File: config.mk
export PLATFORM = asap7
export DESIGN_NAME = whirlpool_stage_addkey
export DESIGN_NICKNAME = d
export VERILOG_FILES = /design/src/rtl/whirlpool_pkg.sv /design/src/rtl/whirlpool_skid_buf.sv /design/src/rtl/whirlpool_stage_addkey.sv
export SDC_FILE = /design/constraint.sdc
export NUM_CORES = 2
export LEC_CHECK = 0
export ABC_AREA = 1
export BUFFER_PORTS_ARGS = -buffer_cell BUFx2_ASAP7_75t_R
export CORE_AREA = 3 3 50 50.2
export CORNER = BC
export CTS_BUF_LIST = BUFx4_ASAP7_75t_R
export DETAILED_ROUTE_END_ITERATION = 8
export DIE_AREA = 0 0 53 53.2
export HOLD_SLACK_MARGIN = 8.0
export PLACE_DENSITY = 0.67
export SYNTH_ARGS = -nofsm -noshare
export SYNTH_HDL_FRONTEND = slang
export SYNTH_SLANG_ARGS = --single-unit
File: constraint.sdc
# times in ps, capacitances in fF
create_clock -name clk -period 448 [get_ports clk]
set_input_delay 89.6 -clock clk [delete_from_list [all_inputs] [get_ports clk]]
set_output_delay 89.6 -clock clk [all_outputs]
set_load 5 [all_outputs]
File: src/rtl/whirlpool_pkg.sv
// Shared types, round constants and byte-layout helpers for the Whirlpool round pipeline.
package whirlpool_pkg;

  localparam int NROUNDS_DEFAULT = 10;
  localparam int RC_ENTRIES      = 11;

  typedef logic [7:0]               wp_byte_t;
  typedef wp_byte_t [0:7][0:7]      wp_matrix_t;
  typedef logic [511:0]             wp_flat_t;

  typedef enum logic [1:0] {
    SKID_EMPTY = 2'd0,
    SKID_FULL1 = 2'd1,
    SKID_FULL2 = 2'd2
  } skid_state_t;

  // Row-0 round constants; entry 0 is zero so round 0 is a pure whitening pass-through.
  localparam logic [63:0] RC_TABLE [0:RC_ENTRIES-1] = '{
    64'h0000000000000000,
    64'h1823c6e887b8014f,
    64'h36a6d2f5796f9152,
    64'h60bc9b8ea30c7b35,
    64'h1de0d7c22e4bfe57,
    64'h157737e59ff04ada,
    64'h58c9290ab1a06b85,
    64'hbd5d10f4cb3e0567,
    64'he427418ba77d95d8,
    64'hfbee7c66dd17479e,
    64'hca2dbf07ad5a8333
  };

  function automatic wp_matrix_t unpack_state(input wp_flat_t s);
    wp_matrix_t m;
    m = '0;
    for (int i = 0; i < 8; i++) begin
      for (int j = 0; j < 8; j++) begin
        m[i][j] = s[511-8*(8*i+j) -: 8];
      end
    end
    return m;
  endfunction

  function automatic wp_flat_t pack_state(input wp_matrix_t m);
    wp_flat_t s;
    s = '0;
    for (int i = 0; i < 8; i++) begin
      for (int j = 0; j < 8; j++) begin
        s[511-8*(8*i+j) -: 8] = m[i][j];
      end
    end
    return s;
  endfunction

  // Indices outside the table yield zero.
  function automatic logic [63:0] rc_for_round(input logic [3:0] r);
    logic [63:0] rc;
    rc = '0;
    for (int i = 1; i < RC_ENTRIES; i++) begin
      if (r == 4'(i)) rc = RC_TABLE[i];
    end
    return rc;
  endfunction

endpackage

File: src/rtl/whirlpool_skid_buf.sv
// Generic 2-entry valid/ready skid register; in_ready is a flop so upstream never sees a
// combinational path from out_ready.
module whirlpool_skid_buf
  import whirlpool_pkg::*;
#(
  parameter int WIDTH = 8
) (
  input  logic             clk,
  input  logic             rst_n,
  input  logic             in_valid,
  output logic             in_ready,
  input  logic [WIDTH-1:0] in_data,
  output logic             out_valid,
  input  logic             out_ready,
  output logic [WIDTH-1:0] out_data
);

  skid_state_t      state_q, state_d;
  logic [WIDTH-1:0] main_q,  main_d;
  logic [WIDTH-1:0] skid_q,  skid_d;
  logic             in_ready_q, in_ready_d;

  always_comb begin
    state_d = state_q;
    main_d  = main_q;
    skid_d  = skid_q;
    case (state_q)
      SKID_EMPTY: begin
        if (in_valid) begin
          main_d  = in_data;
          state_d = SKID_FULL1;
        end
      end
      SKID_FULL1: begin
        if (in_valid && out_ready) begin
          main_d = in_data;
        end else if (in_valid) begin
          skid_d  = in_data;
          state_d = SKID_FULL2;
        end else if (out_ready) begin
          state_d = SKID_EMPTY;
        end
      end
      SKID_FULL2: begin
        if (out_ready) begin
          main_d  = skid_q;
          state_d = SKID_FULL1;
        end
      end
      default: state_d = SKID_EMPTY;
    endcase
    // Ready for next cycle is decided from the next state, so it stays a pure register output.
    in_ready_d = (state_d != SKID_FULL2);
  end

  always_ff @(posedge clk or negedge rst_n) begin
    if (!rst_n) begin
      state_q    <= SKID_EMPTY;
      main_q     <= '0;
      skid_q     <= '0;
      in_ready_q <= 1'b1;
    end else begin
      state_q    <= state_d;
      main_q     <= main_d;
      skid_q     <= skid_d;
      in_ready_q <= in_ready_d;
    end
  end

  assign in_ready  = in_ready_q;
  assign out_valid = (state_q != SKID_EMPTY);
  assign out_data  = main_q;

endmodule

File: src/rtl/whirlpool_stage_addkey.sv
// Registered AddRoundKey stage: XORs the MixRows result with K_r (state path) or with the
// row-0 round constant (key-schedule path), then hands the word to a 2-entry skid buffer.
module whirlpool_stage_addkey
  import whirlpool_pkg::*;
#(
  parameter int TAG_W   = 4,
  parameter int NROUNDS = NROUNDS_DEFAULT
) (
  input  logic             clk,
  input  logic             rst_n,
  input  logic             in_valid,
  output logic             in_ready,
  input  logic [511:0]     in_state,
  input  logic [511:0]     in_key,
  input  logic [3:0]       in_round,
  input  logic             in_is_key,
  input  logic [TAG_W-1:0] in_tag,
  output logic             out_valid,
  input  logic             out_ready,
  output logic [511:0]     out_state,
  output logic [3:0]       out_round,
  output logic             out_is_key,
  output logic             out_last,
  output logic [TAG_W-1:0] out_tag,
  output logic             out_err
);

  localparam logic [3:0] LAST_ROUND = 4'(NROUNDS);
  localparam int         PAYLOAD_W  = 512 + 4 + 1 + 1 + TAG_W;

  logic                 round_err;
  logic                 in_last;
  logic [63:0]          rc;
  wp_matrix_t           key_mat;
  wp_flat_t             result;
  logic [PAYLOAD_W-1:0] in_payload;
  logic [PAYLOAD_W-1:0] out_payload;
  logic                 err_q, err_d;

  always_comb begin
    round_err = (in_round > LAST_ROUND);
    in_last   = (in_round == LAST_ROUND);
    rc        = round_err ? 64'h0 : rc_for_round(in_round);
    key_mat   = unpack_state(in_state);
    for (int j = 0; j < 8; j++) begin
      key_mat[0][j] = key_mat[0][j] ^ rc[63-8*j -: 8];
    end
    result     = in_is_key ? pack_state(key_mat) : (in_state ^ in_key);
    in_payload = {result, in_round, in_is_key, in_last, in_tag};
  end

  whirlpool_skid_buf #(
    .WIDTH (PAYLOAD_W)
  ) u_skid (
    .clk       (clk),
    .rst_n     (rst_n),
    .in_valid  (in_valid),
    .in_ready  (in_ready),
    .in_data   (in_payload),
    .out_valid (out_valid),
    .out_ready (out_ready),
    .out_data  (out_payload)
  );

  // Error flag is raised for exactly the cycle following the accepting edge.
  always_comb begin
    err_d = in_valid && in_ready && round_err;
  end

  always_ff @(posedge clk or negedge rst_n) begin
    if (!rst_n) begin
      err_q <= 1'b0;
    end else begin
      err_q <= err_d;
    end
  end

  assign out_err = err_q;
  assign {out_state, out_round, out_is_key, out_last, out_tag} = out_payload;

endmodule

---- Word level (Yosys, flattened, before mapping) ----
Index checks and enable logic that the tools add are counted.
word-level totals
  register bits after elaboration ......... 1048
  output and inout bits ................... 525
  word-level logic and storage cells ...... 62
cells by class
  order comparisons ....................... 1
  equality and inequality tests ........... 16
  mux-type cells .......................... 22
  bitwise gates (word level) .............. 10
  reduce and logical (&&, ||, !) cells .... 8
operators by type and width
  operator                                                                 number
  522-bit two-way mux                                                      3
  522-bit one-hot mux with 3 select lines                                  1
  64-bit two-way mux                                                       9
  512-bit two-way mux                                                      1
  512-bit XOR                                                              1
  8-bit XOR                                                                8
  62-bit two-way mux                                                       1
  61-bit two-way mux                                                       1
  4-bit by 3-bit equality test with 1-bit output, second input constant    4
  4-bit equality test, second input constant                               3
  2-bit two-way mux                                                        5
  4-bit by 2-bit equality test with 1-bit output, second input constant    2
  2-bit inequality test, second input constant                             3
  2-bit one-hot mux with 3 select lines                                    1
  4-bit by 1-bit equality test with 1-bit output, second input constant    1
  4-bit > comparator, second input constant                                1
  4-bit AND reduction                                                      1
  1-bit logical AND                                                        3
  3-bit AND reduction                                                      1
  3-bit nonzero test                                                       1
  2-bit by 1-bit equality test with 1-bit output, second input constant    1
  2-bit equality test, second input constant                               1
  2-bit logical NOT                                                        1
  2-bit by 1-bit inequality test with 1-bit output, second input constant  1
  other kinds (2)                                                          2

---- Logic depth before layout (Yosys ltp) ----
  depth in word-level cells ............... 16
  mapped depth ............................ 12
  depth with buffers taken out ............ 10

---- Cells and area by module ----
A second synthesis with hierarchy kept.
unflattened totals
  cell total of the unflattened synthesis .. 6965
  area, all modules ....................... 1032.512 sq um
by module, submodules not included
  module                  times used  cells each  area each (sq um)  seq. area each (sq um)
  whirlpool_skid_buf      1           5705        883.140            396.897
  whirlpool_stage_addkey  1           1260        149.372            0.379

---- Worst setup path before layout ----
No wires, ideal clock.
  path kind ............................... in2reg
  start point ............................. in in_round[3]
  end point ............................... reg u_skid.main_q[474], in the netlist u_skid.out_data[474]
  arrival time ............................ 232.3 ps
  data required time ...................... 432.9 ps
  path slack .............................. 200.7 ps
  stages on the path ...................... 10
  cell sequence ........................... BUFx6f -> INVx3 -> BUFx12f -> NOR2x2 -> NAND2x1 -> NAND2x1 -> OAI22x1 -> XNOR2x2 -> NOR2x1 -> OAI21x1
on the way
  word-level cells in the longest chain between the ends .. 15
  elaborated cells between the ends (all ways) .. 25
  classes of those cells .................. order compare: 1; eq/ne: 9; mux: 14; bitwise: 1
ends and longest elaborated chain
  element                                         RTL line                                            RTL
  start, declared                                 whirlpool_stage_addkey.sv:15                        input logic [3:0] in_round,
  4-bit by 2-bit equality test with 1-bit output  whirlpool_pkg.sv:59                                 if (r == 4'(i)) rc = RC_TABLE[i];
  62-bit two-way mux                              whirlpool_pkg.sv:59
  64-bit two-way mux (8 in series)                whirlpool_pkg.sv:59
  64-bit two-way mux (*)                          whirlpool_stage_addkey.sv:43                        rc = round_err ? 64'h0 : rc_for_round(in_round);
  8-bit XOR (*)                                   whirlpool_stage_addkey.sv:46                        key_mat[0][j] = key_mat[0][j] ^ rc[63-8*j -: 8];
  512-bit two-way mux (*)                         whirlpool_stage_addkey.sv:48                        result = in_is_key ? pack_state(key_mat) : (in_state ^ in_key);
  522-bit two-way mux, on equally long branches   whirlpool_skid_buf.sv:35, whirlpool_skid_buf.sv:29
  522-bit one-hot mux with 3 select lines (*)     whirlpool_skid_buf.sv:27                            case (state_q)
  end signal, assigned                            whirlpool_skid_buf.sv:64                            main_q <= main_d;
  end, declared                                   whirlpool_skid_buf.sv:19                            logic [WIDTH-1:0] main_q, main_d;
Every way passes the cells marked *; elsewhere a longest branch is shown, timed or not. The select of a mux whose other input is x is not followed.
A chain may end at the register's enable or synchronous reset.

---- Worst setup path in the final report ----
  start point ............................. reg u_skid.state_q[0]
  end point ............................... reg u_skid.main_q[497], in the netlist u_skid.out_data[497]
on the way
  word-level cells in the longest chain between the ends .. 3
  elaborated cells between the ends (all ways) .. 9
  classes of those cells .................. eq/ne: 5; mux: 1; reduce/logical: 3
ends and longest elaborated chain
  element                                                                                          RTL line                  RTL
  start, declared                                                                                  whirlpool_skid_buf.sv:18  skid_state_t state_q, state_d;
  start signal, assigned                                                                           whirlpool_skid_buf.sv:63  state_q <= state_d;
  2-bit by 1-bit equality test with 1-bit output, or another cell as far along                     whirlpool_skid_buf.sv:27
  2-bit by 1-bit inequality test with 1-bit output (no source line), or another cell as far along  --
  4-bit AND reduction (no source line)                                                             --
Several ways; a longest one is shown, not always the timed one.

==> impl_metrics.csv <==
group,metric,value,unit
outcome,run_status,"finished, final reports clean",
logic_synthesis,synth_largest_type_area_fraction,44.3,%
placement,post-dp-hpwl,25000,µm
logic_synthesis,compound_cell_area_share_of_the_yosys_netlist,21.0,%
logic_synthesis,synth_simple_gate_area_share,17.6,%
cells_and_area,layout-drive-gt1-share,39.0,%
pwr,pwrdens,14300,nW/µm²
timing,maxClockFrequency,3.08,GHz
logic_synthesis,synth_top_cells_by_area,"DFFASRHQNx1_ASAP7_75t_R, NAND2x1_ASAP7_75t_R, XOR2x2_ASAP7_75t_R, NOR2x1_ASAP7_75t_R, AO21x1_ASAP7_75t_R",
logic_synthesis,synth_xor_xnor_area_share,8.38,%
global_routing,global_route_usage_sum,12.9,%
die,dieWidth,53,µm
drt,finalWirelength,31600,µm
die,placementRows,173,
pwr,vdd.ir_drop.worst,0.00442,V
logic_synthesis,synth_seq_cells,1048,
drt,routed_wire_length_per_instance,3.19,µm
die,die_area,2820,µm²
timing,setup-tns-final,0,ps
clocking,cts_tree,"built",
flow_run,drv.max_cap_violation_count,0,
timing,total_count_of_hold_check_failures_in_the_final_report,0,
die,die_h,53.2,µm
timing,period_minus_slack,325,ps
logic_synthesis,synth_largest_area_cell,"DFFASRHQNx1_ASAP7_75t_R",
global_routing,pin_count_of_the_biggest_net_entering_global_routing,120,
clocking,insertion_delay_of_the_later_clocked_pin_in_the_worst_skew_pair,102,ps
clocking,cts-htree-levels,4,
clocking,cts-resized-gates,0,
logic_synthesis,post_synth_inst_count,6476,
drt,number_of_design_rule_violations_left_by_the_first_detailed_router_iteration,1459,
logic_synthesis,synth.yosys.seq_area_share,44.3,%
pwr,p_leak,545,nW
drt,via_per_inst,7.19,
logic_synthesis,synth_common_cells,"NAND2x1_ASAP7_75t_R, DFFASRHQNx1_ASAP7_75t_R, INVx1_ASAP7_75t_R, NOR2x1_ASAP7_75t_R, AO21x1_ASAP7_75t_R",
logic_synthesis,asyncSetResetFlopFracSynth,100,%
logic_synthesis,synth.lib_cells_used.distinct,37,
placement,io_buffers,1561,
clocking,cts_made_buffers,185,
global_routing,grt_pass1_vias,62900,
timing,portion_of_the_clock_cycle_consumed_by_the_worst_path_in_the_final_layout,72.6,%
cells_and_area,antenna_cells,0,
global_routing,first_pass_grt_wire_length,43300,µm
drt,number_of_nets_with_antenna_violations_after_routing,0,
timing,worst_slew_margin_rel,13.0,%
setup_path,cp_data_required_time,532,ps
setup_path,critPathLaunchType,"flop",
setup_path,timing.critical_path.fanout_max,49,
clocking,root_buffer,"BUFx4_ASAP7_75t_R",
logic_synthesis,synth-adder-area-share,0,%
timing,least_margin_pin_slew,278,ps
die,core_region_area,2190,µm²
hold_path,min_path_type,"in -> reg",
logic_synthesis,postSynth.topFlopCell,"DFFASRHQNx1_ASAP7_75t_R",
drt,number_of_detailed_route_iterations_in_the_first_pass,5,
logic_synthesis,synth_comb_area_leader,"compound AO/OA/AOI/OAI gates",
placement,routabilityCongestion,0.628,
clocking,cts-root-to-sink-buffers,3,
logic_synthesis,synth_most_common_cell,"NAND2x1_ASAP7_75t_R",
pwr,design_power_total,0.0158,W
setup_path,crit_type,"reg -> reg",
timing,grt_setup_unrepaired,"no",
logic_synthesis,syn_area_per_cell,0.139,µm²
global_routing,remaining_global_route_overflow,0,
drt,route.vias.total,71300,
cells_and_area,nets,10400,
cells_and_area,syn2layout_area_growth,23.7,%
clocking,count_of_clock_tree_sinks,1048,
timing,final_max_slew_viol_count,0,
die,initial_utilization,41.0,%
drt,drc_errors,0,
timing,timing.clock.skew,8.47,ps
setup_path,endpoint_kind,"flop",
setup_path,cp_data_arrival_time,409,ps
logic_synthesis,mapped_area,898,µm²
clocking,clk_transition_reported_paths,13,ps
logic_synthesis,yosysWarnings,1,
die,io_pins,1562,
timing,setup-violations-final,0,
==> through the flow <==
| step | worst slack [ps] | utilization (%) | area [µm²] | cells | hold WS (ps) |
|---|---|---|---|---|---|
| after floorplan | 201 | - | 943 | 7523 | 36.6 |
| after global placement | 102 | 48.2 | 1060 | 9269 | 37.7 |
| after detailed placement | 107 | 48.2 | 1060 | 9269 | 37.9 |
| after CTS | 128 | 50.7 | 1110 | 9905 | 8.01 |
| after global routing | 105 | 50.7 | 1110 | 9905 | 8.05 |
| final | 123 | 50.7 | 1110 | 9905 | 24.9 |
==> cells by family (layout without fill, tap and decap cells) <==
family,Yosys count,after routing
compound gates,1720,1720
xor+xnor,469,469
buf+inv,1450,3399
flops,1048,1048
other cells,1,1048
simple gates,1788,1788
==> worst max-delay path, stage by stage (launching register included) <==
cell and delay [ps]:
DFFASRHQNx1_ASAP7_75t_R 52, INVx2_ASAP7_75t_R 12, NOR2x2_ASAP7_75t_R 13, AO21x1_ASAP7_75t_R 15
INVx1_ASAP7_75t_R 10, NOR2x2_ASAP7_75t_R 28, INVx6_ASAP7_75t_R 34, BUFx6f_ASAP7_75t_R 35
AO21x1_ASAP7_75t_R 29, AO21x1_ASAP7_75t_R 18, NAND2x1_ASAP7_75t_R 8
==> where the power goes <==
part | switching (W) | internal, W | total [W]
clock network | 0.00137 | 0.00143 | 0.00280
logic | 0.00430 | 0.00297 | 0.00727
registers | 0.000462 | 0.00530 | 0.00576
total | 0.00613 | 0.00970 | 0.0158
==> registers in the layout, indices dropped and copies added (netlist names) <==
name,cells
u_skid.in_ready,1
u_skid.out_data,522
u_skid.skid_q,522
u_skid.state_q,2
out_err,1
==> what timing repair did <==
action,CTS,global route
hold buffers,324,0
setup buffers,0,0
hold endpoints to repair,426,0
==> per-layer routing <==
| layer | routed length (µm) | global-route usage [%] |
|---|---|---|
| M7 | 0 | 0 |
| M6 | 9 | 0 |
| M5 | 2530 | 6.01 |
| M4 | 5910 | 9.36 |
| M3 | 13600 | 23.4 |
| M2 | 9580 | 25.5 |
==> worst paths after layout <==
check                                               startpoint                                to  slack [ps]  depth (start not counted)
worst max-delay path               u_skid.state_q[0]$_DFF_PN0_  u_skid.out_data[497]$_DFFE_PN0P_         123                         10
worst min-delay path                               in_round[2]      u_skid.skid_q[8]$_DFFE_PN0P_          25                          2
worst max register to register     u_skid.state_q[0]$_DFF_PN0_  u_skid.out_data[497]$_DFFE_PN0P_         123                         10
worst min register to register  u_skid.skid_q[489]$_DFFE_PN0P_    u_skid.skid_q[489]$_DFFE_PN0P_          38                          1
max in group asynchronous                                rst_n    u_skid.skid_q[131]$_DFFE_PN0P_         263                          4
min in group asynchronous                                rst_n  u_skid.out_data[406]$_DFFE_PN0P_          29                          3
==> cell usage in the layout (no fill, tap or decap), types with 2 or more instances in the layout <==
cell / n
BUFx2_ASAP7_75t_R: 1884
NAND2x1_ASAP7_75t_R: 1077
DFFASRHQNx1_ASAP7_75t_R: 1048
TIEHIx1_ASAP7_75t_R: 1048
INVx1_ASAP7_75t_R: 1029
NOR2x1_ASAP7_75t_R: 589
AO21x1_ASAP7_75t_R: 572
OA21x2_ASAP7_75t_R: 460
XOR2x2_ASAP7_75t_R: 460
AO22x2_ASAP7_75t_R: 300
BUFx4_ASAP7_75t_R: 265
AO22x1_ASAP7_75t_R: 150
AOI21x1_ASAP7_75t_R: 115
BUFx3_ASAP7_75t_R: 108
OAI21x1_ASAP7_75t_R: 99
AND2x2_ASAP7_75t_R: 62
BUFx6f_ASAP7_75t_R: 50
INVx2_ASAP7_75t_R: 42
OR2x2_ASAP7_75t_R: 21
OAI22x1_ASAP7_75t_R: 12
AND3x1_ASAP7_75t_R: 8
NAND2x2_ASAP7_75t_R: 8
AOI22x1_ASAP7_75t_R: 8
NOR2x2_ASAP7_75t_R: 6
XNOR2x2_ASAP7_75t_R: 6
NOR3x1_ASAP7_75t_R: 6
INVx3_ASAP7_75t_R: 5
NAND3x1_ASAP7_75t_R: 5
BUFx24_ASAP7_75t_R: 5
OR3x1_ASAP7_75t_R: 4
INVx6_ASAP7_75t_R: 3
INVx4_ASAP7_75t_R: 3
XNOR2x1_ASAP7_75t_R: 2
INVx5_ASAP7_75t_R: 2
==> final cells by class <==
cell class / count / area [µm²]
Fill cell: 11000 / 1080
Multi-Input combinational cell: 3977 / 422
Sequential cell: 1048 / 397
Timing Repair Buffer: 2048 / 156
Tie cell: 1048 / 45.8
Inverter: 1039 / 45.8
Clock buffer: 265 / 27.0
Tap cell: 433 / 12.6
Clock inverter: 47 / 3.51
Note: power is estimated with default switching activity, not from simulation.
